[src/rtl/main_control_fsm.sv]
// Multicycle RISC-V main control FSM.
// Sequences FETCH/DECODE and the per-class execute states, driving the
// datapath enables and mux selects from the current state. Unsupported
// encodings and memory timeouts park the FSM in TRAP until reset.
// Build option: define MEM_WAIT_EN to make FETCH/MEMREAD/MEMWRITE wait on
// mem_ready, with a wait counter that traps after MEM_TIMEOUT wait cycles.
// Without it, mem_ready is ignored and every memory state lasts one cycle.
module main_control_fsm #(
   parameter int unsigned MEM_TIMEOUT = 15
) (
   input  logic       clk,
   input  logic       rst,
   input  logic [6:0] OPCode,
   input  logic [2:0] Funct,
   input  logic       bit30,
   input  logic [3:0] ALUFlag,
   input  logic       mem_ready,
   output logic [2:0] ALUControl,
   output logic       AdrSrc,
   output logic       IRWrite,
   output logic       NextPC,
   output logic       MemW,
   output logic       RegW,
   output logic       PCNextSrc,
   output logic       ShiftSrc,
   output logic       RegWSrc,
   output logic [1:0] ResultSrc,
   output logic [1:0] AluSrcA,
   output logic [1:0] AluSrcB,
   output logic [1:0] MaskEn,
   output logic       mem_read_state,
   output logic       trap
);

   typedef enum logic [3:0] {
      FETCH, DECODE, MEMADR, MEMREAD, MEMWB, MEMWRITE, EXEC_R, EXEC_I,
      ALUWB, BRANCH, JAL, JALR, JALR_LINK, LUI, TRAP
   } state_t;

   localparam logic [2:0] ALU_ADD = 3'b000;
   localparam logic [2:0] ALU_SUB = 3'b001;
   localparam logic [2:0] ALU_AND = 3'b010;
   localparam logic [2:0] ALU_OR  = 3'b011;
   localparam logic [2:0] ALU_XOR = 3'b100;
   localparam logic [2:0] ALU_SLT = 3'b101;
   localparam logic [2:0] ALU_SLL = 3'b110;
   localparam logic [2:0] ALU_SRL = 3'b111;

   localparam logic [6:0] OP_LOAD   = 7'b0000011;
   localparam logic [6:0] OP_STORE  = 7'b0100011;
   localparam logic [6:0] OP_R      = 7'b0110011;
   localparam logic [6:0] OP_I      = 7'b0010011;
   localparam logic [6:0] OP_BRANCH = 7'b1100011;
   localparam logic [6:0] OP_JAL    = 7'b1101111;
   localparam logic [6:0] OP_JALR   = 7'b1100111;
   localparam logic [6:0] OP_LUI    = 7'b0110111;
   localparam logic [6:0] OP_AUIPC  = 7'b0010111;

   state_t state_reg, state_next;
   logic   mem_go;        // memory handshake done for this cycle
   logic   branch_taken;
   logic   flag_z;
   logic   flag_lt;       // signed less-than after SUB: N ^ V
   logic   unused_inputs; // carry flag is not needed by any supported branch

   assign flag_z  = ALUFlag[2];
   assign flag_lt = ALUFlag[3] ^ ALUFlag[0];

`ifdef MEM_WAIT_EN
   logic [3:0] wait_cnt_reg, wait_cnt_next;
   logic       wait_timeout;

   assign mem_go        = mem_ready;
   assign wait_timeout  = (wait_cnt_reg == 4'(MEM_TIMEOUT - 1));
   assign unused_inputs = ALUFlag[1];

   // Consecutive wait-cycle counter; cleared whenever the state changes
   always_ff @(posedge clk or posedge rst) begin
      if (rst) wait_cnt_reg <= '0;
      else     wait_cnt_reg <= wait_cnt_next;
   end
`else
   localparam int unsigned unused_timeout = MEM_TIMEOUT;

   assign mem_go        = 1'b1;
   assign unused_inputs = ^{ALUFlag[1], mem_ready};
`endif

   // State register
   always_ff @(posedge clk or posedge rst) begin
      if (rst) state_reg <= FETCH;
      else     state_reg <= state_next;
   end

   // Next-state and output decode; everything is forced low while rst is high
   always_comb begin
      state_next     = state_reg;
      branch_taken   = 1'b0;
      ALUControl     = ALU_ADD;
      AdrSrc         = 1'b0;
      IRWrite        = 1'b0;
      NextPC         = 1'b0;
      MemW           = 1'b0;
      RegW           = 1'b0;
      PCNextSrc      = 1'b0;
      ShiftSrc       = 1'b0;
      RegWSrc        = 1'b0;
      ResultSrc      = 2'b00;
      AluSrcA        = 2'b00;
      AluSrcB        = 2'b00;
      MaskEn         = 2'b00;
      mem_read_state = 1'b0;
      trap           = 1'b0;
`ifdef MEM_WAIT_EN
      wait_cnt_next  = '0;
`endif
      if (!rst) begin
         case (state_reg)
            FETCH: begin
               // PC+4 goes straight to the PC; IR latches only on a completed read
               AluSrcA   = 2'b01;
               AluSrcB   = 2'b10;
               ResultSrc = 2'b10;
               PCNextSrc = 1'b1;
               if (mem_go) begin
                  IRWrite    = 1'b1;
                  NextPC     = 1'b1;
                  state_next = DECODE;
               end
            end
            DECODE: begin
               // Precompute OLDPC+imm for branches and AUIPC
               AluSrcA = 2'b10;
               AluSrcB = 2'b01;
               case (OPCode)
                  OP_LOAD, OP_STORE: state_next = MEMADR;
                  OP_R:              state_next = EXEC_R;
                  OP_I:              state_next = EXEC_I;
                  OP_BRANCH:         state_next = BRANCH;
                  OP_JAL:            state_next = JAL;
                  OP_JALR:           state_next = JALR;
                  OP_LUI:            state_next = LUI;
                  OP_AUIPC:          state_next = ALUWB;
                  default:           state_next = TRAP;
               endcase
            end
            MEMADR: begin
               AluSrcB    = 2'b01;
               state_next = (OPCode == OP_LOAD) ? MEMREAD : MEMWRITE;
            end
            MEMREAD: begin
               AdrSrc         = 1'b1;
               mem_read_state = 1'b1;
               case (Funct[1:0])
                  2'b00:   MaskEn = 2'b00;
                  2'b01:   MaskEn = 2'b01;
                  default: MaskEn = 2'b10;
               endcase
               if (mem_go) state_next = MEMWB;
            end
            MEMWB: begin
               ResultSrc      = 2'b01;
               RegW           = 1'b1;
               mem_read_state = 1'b1;
               state_next     = FETCH;
            end
            MEMWRITE: begin
               AdrSrc = 1'b1;
               if (mem_go) begin
                  MemW       = 1'b1;
                  state_next = FETCH;
               end
            end
            EXEC_R: begin
               // sra and sltu encodings go to TRAP
               state_next = ALUWB;
               case (Funct)
                  3'b000: ALUControl = bit30 ? ALU_SUB : ALU_ADD;
                  3'b001: ALUControl = ALU_SLL;
                  3'b010: ALUControl = ALU_SLT;
                  3'b011: state_next = TRAP;
                  3'b100: ALUControl = ALU_XOR;
                  3'b101: begin
                     if (bit30) state_next = TRAP;
                     else       ALUControl = ALU_SRL;
                  end
                  3'b110: ALUControl = ALU_OR;
                  default: ALUControl = ALU_AND;
               endcase
            end
            EXEC_I: begin
               // Immediate shifts take shamt through the shift path, not AluSrcB
               state_next = ALUWB;
               AluSrcB    = 2'b01;
               case (Funct)
                  3'b000: ALUControl = ALU_ADD;
                  3'b001: begin
                     ALUControl = ALU_SLL;
                     AluSrcB    = 2'b00;
                     ShiftSrc   = 1'b1;
                  end
                  3'b010: ALUControl = ALU_SLT;
                  3'b011: state_next = TRAP;
                  3'b100: ALUControl = ALU_XOR;
                  3'b101: begin
                     if (bit30) begin
                        state_next = TRAP;
                     end else begin
                        ALUControl = ALU_SRL;
                        AluSrcB    = 2'b00;
                        ShiftSrc   = 1'b1;
                     end
                  end
                  3'b110: ALUControl = ALU_OR;
                  default: ALUControl = ALU_AND;
               endcase
            end
            ALUWB: begin
               ResultSrc  = 2'b00;
               RegW       = 1'b1;
               state_next = FETCH;
            end
            BRANCH: begin
               // Flags come from rs1-rs2; target was computed in DECODE
               ALUControl = ALU_SUB;
               state_next = FETCH;
               case (Funct)
                  3'b000:         branch_taken = flag_z;
                  3'b001:         branch_taken = !flag_z;
                  3'b100:         branch_taken = flag_lt;
                  3'b101:         branch_taken = !flag_lt;
                  3'b010, 3'b011: state_next   = TRAP;
                  default:        branch_taken = 1'b0;
               endcase
               if (branch_taken) begin
                  ResultSrc = 2'b00;
                  PCNextSrc = 1'b1;
                  NextPC    = 1'b1;
               end
            end
            JAL: begin
               // PC <- target held in ALUOut while ALU forms the link value
               ResultSrc  = 2'b00;
               PCNextSrc  = 1'b1;
               NextPC     = 1'b1;
               AluSrcA    = 2'b10;
               AluSrcB    = 2'b10;
               state_next = ALUWB;
            end
            JALR: begin
               AluSrcB    = 2'b01;
               ResultSrc  = 2'b10;
               PCNextSrc  = 1'b1;
               NextPC     = 1'b1;
               state_next = JALR_LINK;
            end
            JALR_LINK: begin
               AluSrcA    = 2'b10;
               AluSrcB    = 2'b10;
               state_next = ALUWB;
            end
            LUI: begin
               RegWSrc    = 1'b1;
               RegW       = 1'b1;
               state_next = FETCH;
            end
            TRAP: begin
               trap       = 1'b1;
               state_next = TRAP;
            end
            default: state_next = TRAP;
         endcase
`ifdef MEM_WAIT_EN
         // Stalled memory states count waits and give up after the timeout
         if (!mem_ready && (state_reg == FETCH || state_reg == MEMREAD ||
                            state_reg == MEMWRITE)) begin
            if (wait_timeout) state_next    = TRAP;
            else              wait_cnt_next = wait_cnt_reg + 4'd1;
         end
`endif
      end
   end

endmodule

[config.mk]
export PLATFORM = ihp-sg13g2
export DESIGN_NAME = main_control_fsm
export DESIGN_NICKNAME = d
export VERILOG_FILES = /design/src/rtl/main_control_fsm.sv
export SDC_FILE = /design/constraint.sdc
export NUM_CORES = 1
export LEC_CHECK = 0
export BUFFER_PORTS_ARGS = -buffer_cell sg13g2_buf_4
export CORE_AREA = 17 17 80 83
export CTS_CLUSTER_DIAMETER = 40
export DETAILED_ROUTE_END_ITERATION = 12
export DIE_AREA = 0 0 97 100
export GPL_TIMING_DRIVEN = 0
export PLACE_DENSITY_LB_ADDON = 0.15
export SLEW_MARGIN = 20
export SYNTH_ARGS = -nofsm -noshare
export SYNTH_HDL_FRONTEND = slang
export SYNTH_SLANG_ARGS = --single-unit
[constraint.sdc]
create_clock -name clk -period 1.8 [get_ports clk]
set_input_delay 0.36 -clock clk [delete_from_list [all_inputs] [get_ports clk]]
set_output_delay 0.36 -clock clk [all_outputs]
set_load 0.03 [all_outputs]
==> results, run 1 <==
- The number of placement rows is 16.
- The fmax is 605 MHz.
- The half-perimeter wire length after placement is 3.44 mm.
- The gate count after technology mapping is 140.
- The number of global-route vias before repair came to 1,126.
- The total number of tap cells is 0.
- The share of cells above drive strength 1 is 26.3%.
- The critical path endpoint category is an output port.
- The worst endpoint data arrival time is 1.29 ns.
- The maximum level of the CTS H-tree is 1.
- The initial antenna violation count is 0.
- The clock-pin slew reported for the worst setup and hold paths after clock tree synthesis is 0.03 ns.
- The count of pins over their slew limit is 0.
- The worst min-delay path class is primary input to asynchronous set/reset pin.
- The vias after detailed routing is 1,091.
- The synthesized netlist occupies a cell area of 1440 um2.
- The number of max-fanout violations in the final report is 0.
- The final-stage net count is 206.
- The post-CTS resize count is 0.
- For this block, wires on Metal2 add up to 2.17 mm.
- The sequential share of the synthesized area is 13.6%.
- The detail route stage leaves a number of antenna-violating nets equal to 0.
- The overall power after layout is 0.969 mW.
- The flop and latch count out of synthesis is 4.
- The worst flop-to-flop path startpoint is state_reg[3]$_DFFE_PP0N_.
- The detailed-route wire length per cell is 21.4 um.
- The number of buffer cells added on primary ports is 33.
- The count of endpoints failing hold in the final timing report came to 0.
- Summing all non-filler instances in the final layout gives an area of 2020 um2.
- The diode insertion count for antenna repair is 0.
- In this run the power density over the cells is 480 nW/um2.
- Synthesis produced a netlist with a net count of 158.
- The core area is 3770 um2.
- The worst setup path is launched from a flip-flop.
- For this configuration, the core starts out at a cell density of 38.1%.
- Once placement finished, the instance area stood at 1990 um2.
- The worst hold slack is 0.461 ns.
- The biggest fanout along the worst timing path is 8.
- The aggregate global-route resource usage is 6.22%.
- The number of hold-repair buffers added at the cts stage is 0.
- The clock tree from TritonCTS is built.
- Before antenna repair, the detailed router went through 4 iterations.
- The wire length on Metal4 is 99 um.
- The final clock period utilization by the worst path is 91.9%.
- The total of endpoints with negative setup slack in the final report is 0.
- The clock period minus final worst setup slack is 1.65 ns.
- Adding up every negative setup slack in the final design gives 0 ns.
- The startpoint-to-endpoint class of the critical path is flip-flop to output port.
- STA puts the critical path data required time at 1.44 ns.
- The floorplan step defined a die boundary enclosing 9700 um2.
- Setup repair after global routing left no endpoint under its margin.
- Buffers inserted during clock tree synthesis total 3.
- Headroom to the max-slew limit came out at 90.7%.
- Each instance of the synthesized netlist takes up on average 10.3 um2.
- The final layout contains routed wiring with a total length of 3.99 mm.
- The tree built by TritonCTS fans out to 4 sinks.
- The pin count of the biggest net entering global routing is 9.
- The register with the most flip-flops in the layout has 4 of them.
- For this run, the number of Yosys warnings is 1.
- The max-cap check violation count is 0.
- The first routing iteration left 77 violations.
- The static leakage power is 123 nW.
- The clock passes through at most 2 buffers.
- The growth of design area from synthesis to finish is 40.2%.
- The peak supply drop is 0.00481 V.
- The first global-routing pass estimated 6.72 mm of wire.
- The number of placed instances with taps included is 183.
- CTS placed an instance of sg13g2_buf_2 at the clock tree root.
- The vertical extent of the die is 100 um.
- Once layout is complete, the cells apart from fillers number 186.
- The clock arrives with 0.00295 ns of skew.
- At the pin with the least slew margin, the transition time is 0.233 ns.
- The critical path starts at state_reg[2]$_DFFE_PP0N_.
- The number of distinct library cells after synthesis is 27.
- The run finished with clean final reports.
- The routability-driven placement congestion ratio is 0.512.
- The number of buffers inserted to repair setup after CTS is 0.
- For this run, design rule violations remaining after detail routing come to 0.
- The total congestion overflow after global routing is 0.
- Pin placement for this block handled 39 I/O pins.
- The die is 97 um wide.
- Clock latency on the worst-skew pair, taken at its later pin, is 0.14 ns.
- Dividing the detail-routed via count by the number of cells gives 5.87.
- Summed over all nets, wire length on Metal3 after detailed routing comes to 1.72 mm.
## critical path, stage by stage, from the launching register on
cell,delay [ns]
sg13g2_dfrbpq_1,0.21
sg13g2_buf_2,0.11
sg13g2_buf_1,0.16
sg13g2_and2_1,0.16
sg13g2_nand2_1,0.11
sg13g2_or2_1,0.13
sg13g2_a221oi_1,0.12
sg13g2_buf_4,0.17
## cell usage after synthesis, drive strengths merged
library cell	n	area share (%)
a21o	2	1.8
a21oi	11	6.9
a221oi	1	1.0
a22oi	2	1.5
and2	3	1.9
and3	1	0.88
buf	13	8.4
dfrbpq	4	14
inv	8	3.2
nand2	12	6.1
nand2b	5	3.2
nand3	6	3.8
nand3b	2	1.8
nand4	6	4.5
nor2	19	10
nor2b	6	3.8
nor3	11	6.9
nor4	6	5.3
o21ai	15	9.5
or2	3	1.9
or4	1	1.0
xnor2	3	3.0
## stage by stage
stage / utilization [%] / worst slack [ns]
after floorplan: - / 0.268
after global placement: 50.8 / 0.385
after detailed placement: 52.7 / 0.222
after CTS: 53.5 / 0.160
after global routing: 53.5 / 0.0329
final: 53.5 / 0.146
## final timing paths
check / slack (ns) / depth (start not counted) / endpoint
max: 0.15 / 7 / ALUControl[2]
min: 0.46 / 2 / state_reg[3]$_DFFE_PP0N_
max reg2reg: 0.73 / 8 / state_reg[3]$_DFFE_PP0N_
min reg2reg: 0.47 / 3 / state_reg[2]$_DFFE_PP0N_
max in group asynchronous: 1.10 / 3 / state_reg[2]$_DFFE_PP0N_
min in group clk: 0.47 / 3 / state_reg[2]$_DFFE_PP0N_
## report_power, final
group / internal, mW / switching (mW) / total, mW
registers: 0.176 / 0.0149 / 0.191
clock network: 0.0325 / 0.0225 / 0.0550
logic: 0.289 / 0.434 / 0.723
total: 0.498 / 0.471 / 0.969
## logic make-up (layout without fill, tap and decap cells)
family,after synthesis,in the layout,synth area share [%]
AOI/OAI and AO/OA,31,31,20.7
and+or+nand+nor,81,81,51.1
DFF,4,4,13.6
xor gates and xnor gates,3,3,3.03
buffers and inverters,21,67,11.6
## metal layers
layer | part of all wire [%] | track usage (%)
Metal5 | 0 | 0
Metal4 | 2.5 | 0
Metal3 | 43 | 9.00
Metal2 | 54 | 17.1
## cells in the final DEF (no fill, tap or decap)
| cell | count |
|---|---|
| sg13g2_a22oi_1 | 2 |
| sg13g2_nand4_1 | 6 |
| sg13g2_or4_1 | 1 |
| sg13g2_buf_1 | 14 |
| sg13g2_a21o_1 | 2 |
| sg13g2_and2_1 | 3 |
| sg13g2_nor2b_1 | 6 |
| sg13g2_xnor2_1 | 3 |
| sg13g2_a221oi_1 | 1 |
| sg13g2_nand2b_1 | 5 |
| sg13g2_a21oi_1 | 11 |
| sg13g2_nor4_1 | 5 |
| sg13g2_nand2_1 | 12 |
| sg13g2_buf_4 | 35 |
| sg13g2_inv_2 | 1 |
| sg13g2_inv_1 | 7 |
| sg13g2_nor3_1 | 11 |
| sg13g2_nor2_1 | 17 |
| sg13g2_nor2_2 | 2 |
| sg13g2_nand3_1 | 6 |
| sg13g2_dfrbpq_1 | 4 |
| sg13g2_and3_1 | 1 |
| sg13g2_or2_1 | 3 |
| sg13g2_o21ai_1 | 15 |
| sg13g2_nor4_2 | 1 |
| sg13g2_buf_2 | 10 |
| sg13g2_nand3b_1 | 2 |
## layout make-up
cell class	instances	area, um2
Fill cell	236	1760
Sequential cell	4	196
Inverter	8	45.4
Clock buffer	3	27.2
Multi-Input combinational cell	115	1080
Timing Repair Buffer	43	552
Buffer	13	122
Power figures use the tool's default switching activity.
==> run 2: changes to the inputs <==
- CORE_AREA: 17 17 80 83 -> unset
- CORE_MARGIN: unset -> 17
- CORE_UTILIZATION: unset -> 35
- DIE_AREA: 0 0 97 100 -> unset
==> run 2 against run 1 <==
Against the previous run: critical path type unchanged; highest routed layer unchanged; die area is 0.76% lower; critical path depth stayed put; clock skew is essentially flat; sequential power about the same; utilization decreased by 0.76 points; cell area hardly changed; worst setup slack gained 0.039 ns.
==> results, run 2 (synthesis results as in run 1) <==
- The number of buffers added by the clock tree synthesis step is 3.
- The number of DRC markers after the initial detailed-route iteration is 109.
- For the worst setup path, the data arrival time is 1.25 ns.
- The static leakage power is 124 nW.
- The pin count of the biggest net entering global routing is 9.
- The fmax is 619 MHz.
- The first-pass iteration count of the detailed router is 4.
- The accumulated negative setup slack is 0 ns.
- The clock-pin slew reported for the worst setup and hold paths after clock tree synthesis is 0.03 ns.
- The endpoint of the worst hold-timing path is state_reg[2]$_DFFE_PP0N_.
- The clock tree root driver cell is sg13g2_buf_2.
- Summed over all nets, the half-perimeter wirelength after detailed placement is 3.43 mm.
- Setup violations remaining at the end of the flow were counted as 0.
- On the final layout, the worst clock skew is 0.00259 ns.
- TritonCTS built the clock tree.
- The finished layout holds 186 standard cells, fillers aside.
- The I/O pin count is 39.
- The worst setup path is launched from a flip-flop.
- The overall power after layout is 0.980 mW.
- The number of placed instances with taps included is 183.
- The clock period minus final worst setup slack is 1.61 ns.
- The growth of design area from synthesis to finish is 40.4%.
- The relative slew slack is 91.8%.
- The peak supply drop is 0.00315 V.
- The detail-routed via count per cell is 6.05.
- The later pin in the worst-skew pair is clocked with a latency of 0.13 ns.
- After detailed placement, the total cell area comes to 1990 um2.
- The library cell used most frequently in the layout, excluding fill and tap cells, is sg13g2_buf_4.
- The share of the core filled with cells in the final layout is 52.7%.
- The worst hold path begins at state_reg[1]$_DFFE_PP0N_.
- The diode insertion count for antenna repair is 0.
- Before CTS, the worst setup slack after placement is 0.220 ns.
- The transition time of the tightest slew-check pin is 0.205 ns.
- The tool flagged a number of max-cap violations equal to 0.
- Along the worst path, the maximum fanout reaches 8.
- Of the available clock period, the critical path in the final layout requires 89.7%.
- The CTS sink count is 4.
- The post-route antenna net violation count is 0.
- The number of buffer cells added on primary ports is 33.
- The cell area power density is 485 nW/um2.
- Counting cells, the worst reg-to-reg path comes to 8.
- The endpoint identified for the worst register-to-register timing path is state_reg[3]$_DFFE_PP0N_.
- The worst hold path was traced through 3 stages.
- The final-stage net count is 206.
- In this run the deepest clock path goes through 2 buffers.
- For flop-to-flop paths, the worst setup slack is 0.72 ns.
- The vertical extent of the die is 98.1 um.
- Summed over all layers, the routed wires come to 4.10 mm.
- The total non-filler cell area in the finished layout is 2020 um2.
- In the layout the commonest cells are sg13g2_buf_4, sg13g2_nor2_1, sg13g2_o21ai_1.
- In the post-route analysis, the smallest setup slack over all paths is 0.186 ns.
- Setup repair after global routing left no endpoint under its margin.
- The first global-routing pass estimated 6.62 mm of wire.
- The routability-driven placement congestion ratio is 0.508.
- The initial core utilization is 37.5%.
- In this run the core area contains 16 standard-cell rows.
- The number of max-fanout violations in the final report came to 0.
- The count of pins over their slew limit is 0.
- The detailed-route wire length per cell is 22.1 um.
- The floorplan step set the die width to 98.1 um.
- The total congestion overflow after global routing is 0.
- The number of hold-repair buffers added at the cts stage is 0.
- The die covers 9630 um2.
- The worst min-delay path class is flip-flop to flip-flop.
- The aggregate global-route resource usage is 6.04%.
- The worst setup path is captured at an output port.
- Hold is met by 0.479 ns.
- For the worst setup path, the data required time is 1.44 ns.
- The initial antenna violation count is 0.
- The number of global-route vias before repair is 1,105.
- After detailed routing, the number of remaining DRC violations is 0.
- The flip-flop count of the largest register after layout is 4.
- In this run the number of H-tree levels came out at 1.
- The worst flop-to-flop path startpoint is state_reg[3]$_DFFE_PP0N_.
- The total number of tap cells is 0.
- The count of endpoints failing hold in the final timing report is 0.
- The vias after detailed routing is 1,126.
- The share of cells above drive strength 1 is 26.9%.
- The worst setup path is of the flip-flop to output port kind.
- The run finished with clean final reports.
- The total area inside the core boundary comes to 3830 um2.
run 2: cell types whose count changed in the layout (fill, tap and decap cells not counted):
cell	change
sg13g2_buf_1	-1
sg13g2_buf_2	+1
run 2: per-layer routing:
metal   vias up  wire length [um]  track usage [%]
Metal5        -                 0                0
Metal4        0               154                0
Metal3       31              1620             8.09
Metal2      516              2320             17.3
Metal1      579                 -                -
run 2: timing repair:
action,in CTS,in global routing
gates resized for setup,0,1
endpoints found under the setup margin,0,1
setup buffers,0,0
run 2: worst max-delay path by stage:
stage	startpoint	endpoint	slack (ns)	depth (start not counted)
6_report	state_reg[2]$_DFFE_PP0N_	ALUControl[2]	0.19	7
5_1_grt	state_reg[2]$_DFFE_PP0N_	ALUControl[2]	0.07	7
4_1_cts	state_reg[2]$_DFFE_PP0N_	ALUControl[2]	0.11	7
3_5_place_dp	Funct[1]	AluSrcB[0]	0.22	8
3_3_place_gp	Funct[0]	AluSrcB[0]	0.35	7
2_1_floorplan	Funct[2]	PCNextSrc	0.27	6
run 2: critical path, stage by stage (launching register included):
cell and delay (ns):
sg13g2_dfrbpq_1 0.21, sg13g2_buf_2 0.10, sg13g2_buf_2 0.13, sg13g2_and2_1 0.15
sg13g2_nand2_1 0.12, sg13g2_or2_1 0.14, sg13g2_a221oi_1 0.11, sg13g2_buf_4 0.16
run 2: where the power goes:
| group | internal [mW] | switching, mW |
|---|---|---|
| sequential | 0.176 | 0.0144 |
| combinational | 0.291 | 0.445 |
| clock | 0.0325 | 0.0214 |
| total | 0.499 | 0.481 |
run 2: layout make-up:
cell class,count,area (um2)
inverters,8,45.4
flip-flops and latches,4,196
clock buffers,3,27.2
repair buffers,43,553
fillers,251,1810
plain buffers,13,122
multi-input cells,115,1080
==> run 3: changes to the inputs <==
- RECOVER_POWER: unset -> 25
==> run 3 against run 2 <==
Against the previous run: global-route usage unchanged; worst hold slack got worse by 0.0014 ns; power barely moved; non-clock buffer count unchanged; critical endpoint unchanged.
==> results, run 3 (synthesis results as in run 1) <==
- The flow ran to the end, and the final reports show no timing, DRC or antenna violations.
- In this run the worst path has a maximum fanout of 8.
- Entering global routing, the biggest net connects 9 pins.
- The wire length on Metal4 is 149 um.
- The kind of cell with the highest combined delay along the critical path is simple AND/OR/NAND/NOR gates.
- The number of hold-repair buffers added at the cts stage is 0.
- The worst path buffer plus inverter count is 3.
- The clock period minus final worst setup slack is 1.61 ns.
- The area enclosed by the die boundary is 9630 um2.
- The max-cap check violation count is 0.
- Summed over all cells, the static leakage comes to 124 nW.
- The count of endpoints failing hold in the final timing report came to 0.
- Fill cells in the final layout number 254.
- Input and output buffers added on the ports amount to 33.
- CTS placed an instance of sg13g2_buf_2 at the clock tree root.
- The first-pass iteration count of the detailed router is 4.
- The die is 98.1 um wide.
- The number of global-route vias before repair is 1,105.
- Once placement completed, the tool counted placed cells totaling 183.
- Timing would allow up to 620 MHz.
- The setup clock skew after layout is 0.00299 ns.
- On the critical path, the stage with the largest delay is an instance of sg13g2_dfrbpq_1.
- The half-perimeter wire length after placement is 3.43 mm.
- TritonCTS built the clock tree.
- STA puts the critical path data arrival time at 1.25 ns.
- The total of endpoints with negative setup slack in the final report is 0.
- For this block, the via count after detailed routing is 1,119.
- In this run the core area contains 16 standard-cell rows.
- In this run the worst hold path is classified as flip-flop to flip-flop.
- The sum of routed wire segments on Metal2 is 2.35 mm.
- The first global-routing pass estimated 6.62 mm of wire.
- The library cell used most frequently in the layout, excluding fill and tap cells, is sg13g2_buf_4.
- The core area is 3830 um2.
- The share of cells above drive strength 1 is 25.3%.
- The total wire length is 4.12 mm.
- The count of pins over their slew limit was 0.
- The detail-routed via count per cell is 6.02.
- Traced cell by cell, the critical path runs through buf_2 > buf_2 > and2_1 > nand2_1 > or2_1 > a221oi_1 > buf_4.
- The register with the most flip-flops in the layout has 4 of them.
- The worst-skew pair later-pin latency is 0.14 ns.
- In the global route stage, overall resource usage came out at 6.04%.
- The final-stage net count is 206.
- Tap insertion was completed with 0 tapcells.
- The worst-case IR drop observed on VDD is 0.00315 V.
- In this run the remaining antenna-violating nets after routing total 0.
- The initial core utilization is 37.5%.
- Counting stages on the worst path, the most repeated cell is sg13g2_buf_2.
- The final clock period utilization by the worst path is 89.7%.
- The required time at the worst-slack endpoint is 1.44 ns.
- The detailed-route wire length per cell is 22.2 um.
- For this run, design rule violations remaining after detail routing come to 0.
- The diode insertion count for antenna repair is 0.
- The accumulated negative setup slack is 0 ns.
- The maximum single-stage delay on the critical path is 0.21 ns.
- The maximum level of the CTS H-tree is 1.
- The number of max-fanout violations in the final report was 0.
- The number of standard cells in the final layout excluding fillers is 186.
- Clock-pin slew was measured on the worst setup and hold paths at 0.03 ns.
- The detailed router finished its first iteration with 107 violations.
- The startpoint-to-endpoint class of the critical path is flip-flop to output port.
- At the pin with the least slew margin, the transition time is 0.228 ns.
- The number of buffers added by the clock tree synthesis step is 3.
- Setup repair after global routing left no endpoint under its margin.
- The longest clock path from root to sink contains 2 buffers.
- Leaving out fill and tap cells, the most frequent cells in the layout are sg13g2_buf_4, sg13g2_nor2_1, sg13g2_o21ai_1.
- The worst setup path is captured at an output port.
- The congestion estimate from routability-driven global placement came to 0.508.
- The category of the worst setup path launch point is a flip-flop.
- The tree built by TritonCTS fans out to 4 sinks.
- The post-CTS resize count is 0.
- The growth of design area from synthesis to finish is 39.1%.
- The die is 98.1 um tall.
- The initial antenna violation count came to 0.
- The total congestion overflow after global routing is 0.
- The number of buffers inserted to repair setup after CTS is 0.
- For this design the ratio of total power to cell area is 489 nW/um2.
- 39 I/O pins were placed.
- The amount of wire on Metal3 after detailed routing is 1.63 mm.
- The relative slew slack is 90.9%.
==> run 3: worst register-to-register path, stage delays in order (launching register included) <==
cell	delay, ns
sg13g2_dfrbpq_1	0.17
sg13g2_buf_4	0.09
sg13g2_inv_1	0.04
sg13g2_buf_2	0.08
sg13g2_buf_1	0.17
sg13g2_nand3_1	0.17
sg13g2_nor2_1	0.10
sg13g2_nor4_1	0.06
sg13g2_a21oi_1	0.08
==> run 3: path summary, 6_finish.rpt <==
check	slack [ns]	cells after the start	endpoint	from
setup / recovery	0.19	7	ALUControl[2]	state_reg[2]$_DFFE_PP0N_
min in group asynchronous	0.71	3	state_reg[2]$_DFFE_PP0N_	rst
hold reg to reg	0.48	3	state_reg[2]$_DFFE_PP0N_	state_reg[1]$_DFFE_PP0N_
setup reg to reg	0.71	8	state_reg[3]$_DFFE_PP0N_	state_reg[3]$_DFFE_PP0N_
max in group asynchronous	1.06	3	state_reg[1]$_DFFE_PP0N_	rst
hold / removal	0.48	3	state_reg[2]$_DFFE_PP0N_	state_reg[1]$_DFFE_PP0N_
==> run 3: stage by stage <==
| stage | area (um2) | power [mW] | hold WS, ns | setup WS, ns | utilization [%] |
|---|---|---|---|---|---|
| after floorplan | 1440 | 0.661 | 0.448 | 0.268 | - |
| after global placement | 1920 | 0.888 | 0.509 | 0.348 | 50.0 |
| after detailed placement | 1990 | 0.919 | 0.473 | 0.220 | 51.9 |
| after CTS | 2020 | 0.979 | 0.477 | 0.108 | 52.7 |
| after global routing | 2000 | 1.06 | 0.501 | 0.0678 | 52.2 |
| final | 2000 | 0.979 | 0.478 | 0.186 | 52.2 |
==> run 3: routing by layer <==
layer / vias up / track usage [%] / share of wire, %
Metal2: 514 / 17.3 / 57
Metal5: - / 0 / 0
Metal4: 0 / 0 / 3.6
Metal1: 579 / - / -
Metal3: 26 / 8.09 / 39
==> run 3: report_power, final <==
group / total, mW / internal (mW) / switching, mW
combinational: 0.735 / 0.290 / 0.445
sequential: 0.190 / 0.176 / 0.0141
clock: 0.0542 / 0.0325 / 0.0216
==> run 3: area by class of cell <==
cell class	instances	area [um2]	area share, %
plain buffers	13	122	6.07
clock buffers	3	27.2	1.36
inverters	8	45.4	2.27
multi-input cells	115	1070	53.2
flip-flops and latches	4	196	9.79
repair buffers	43	546	27.3
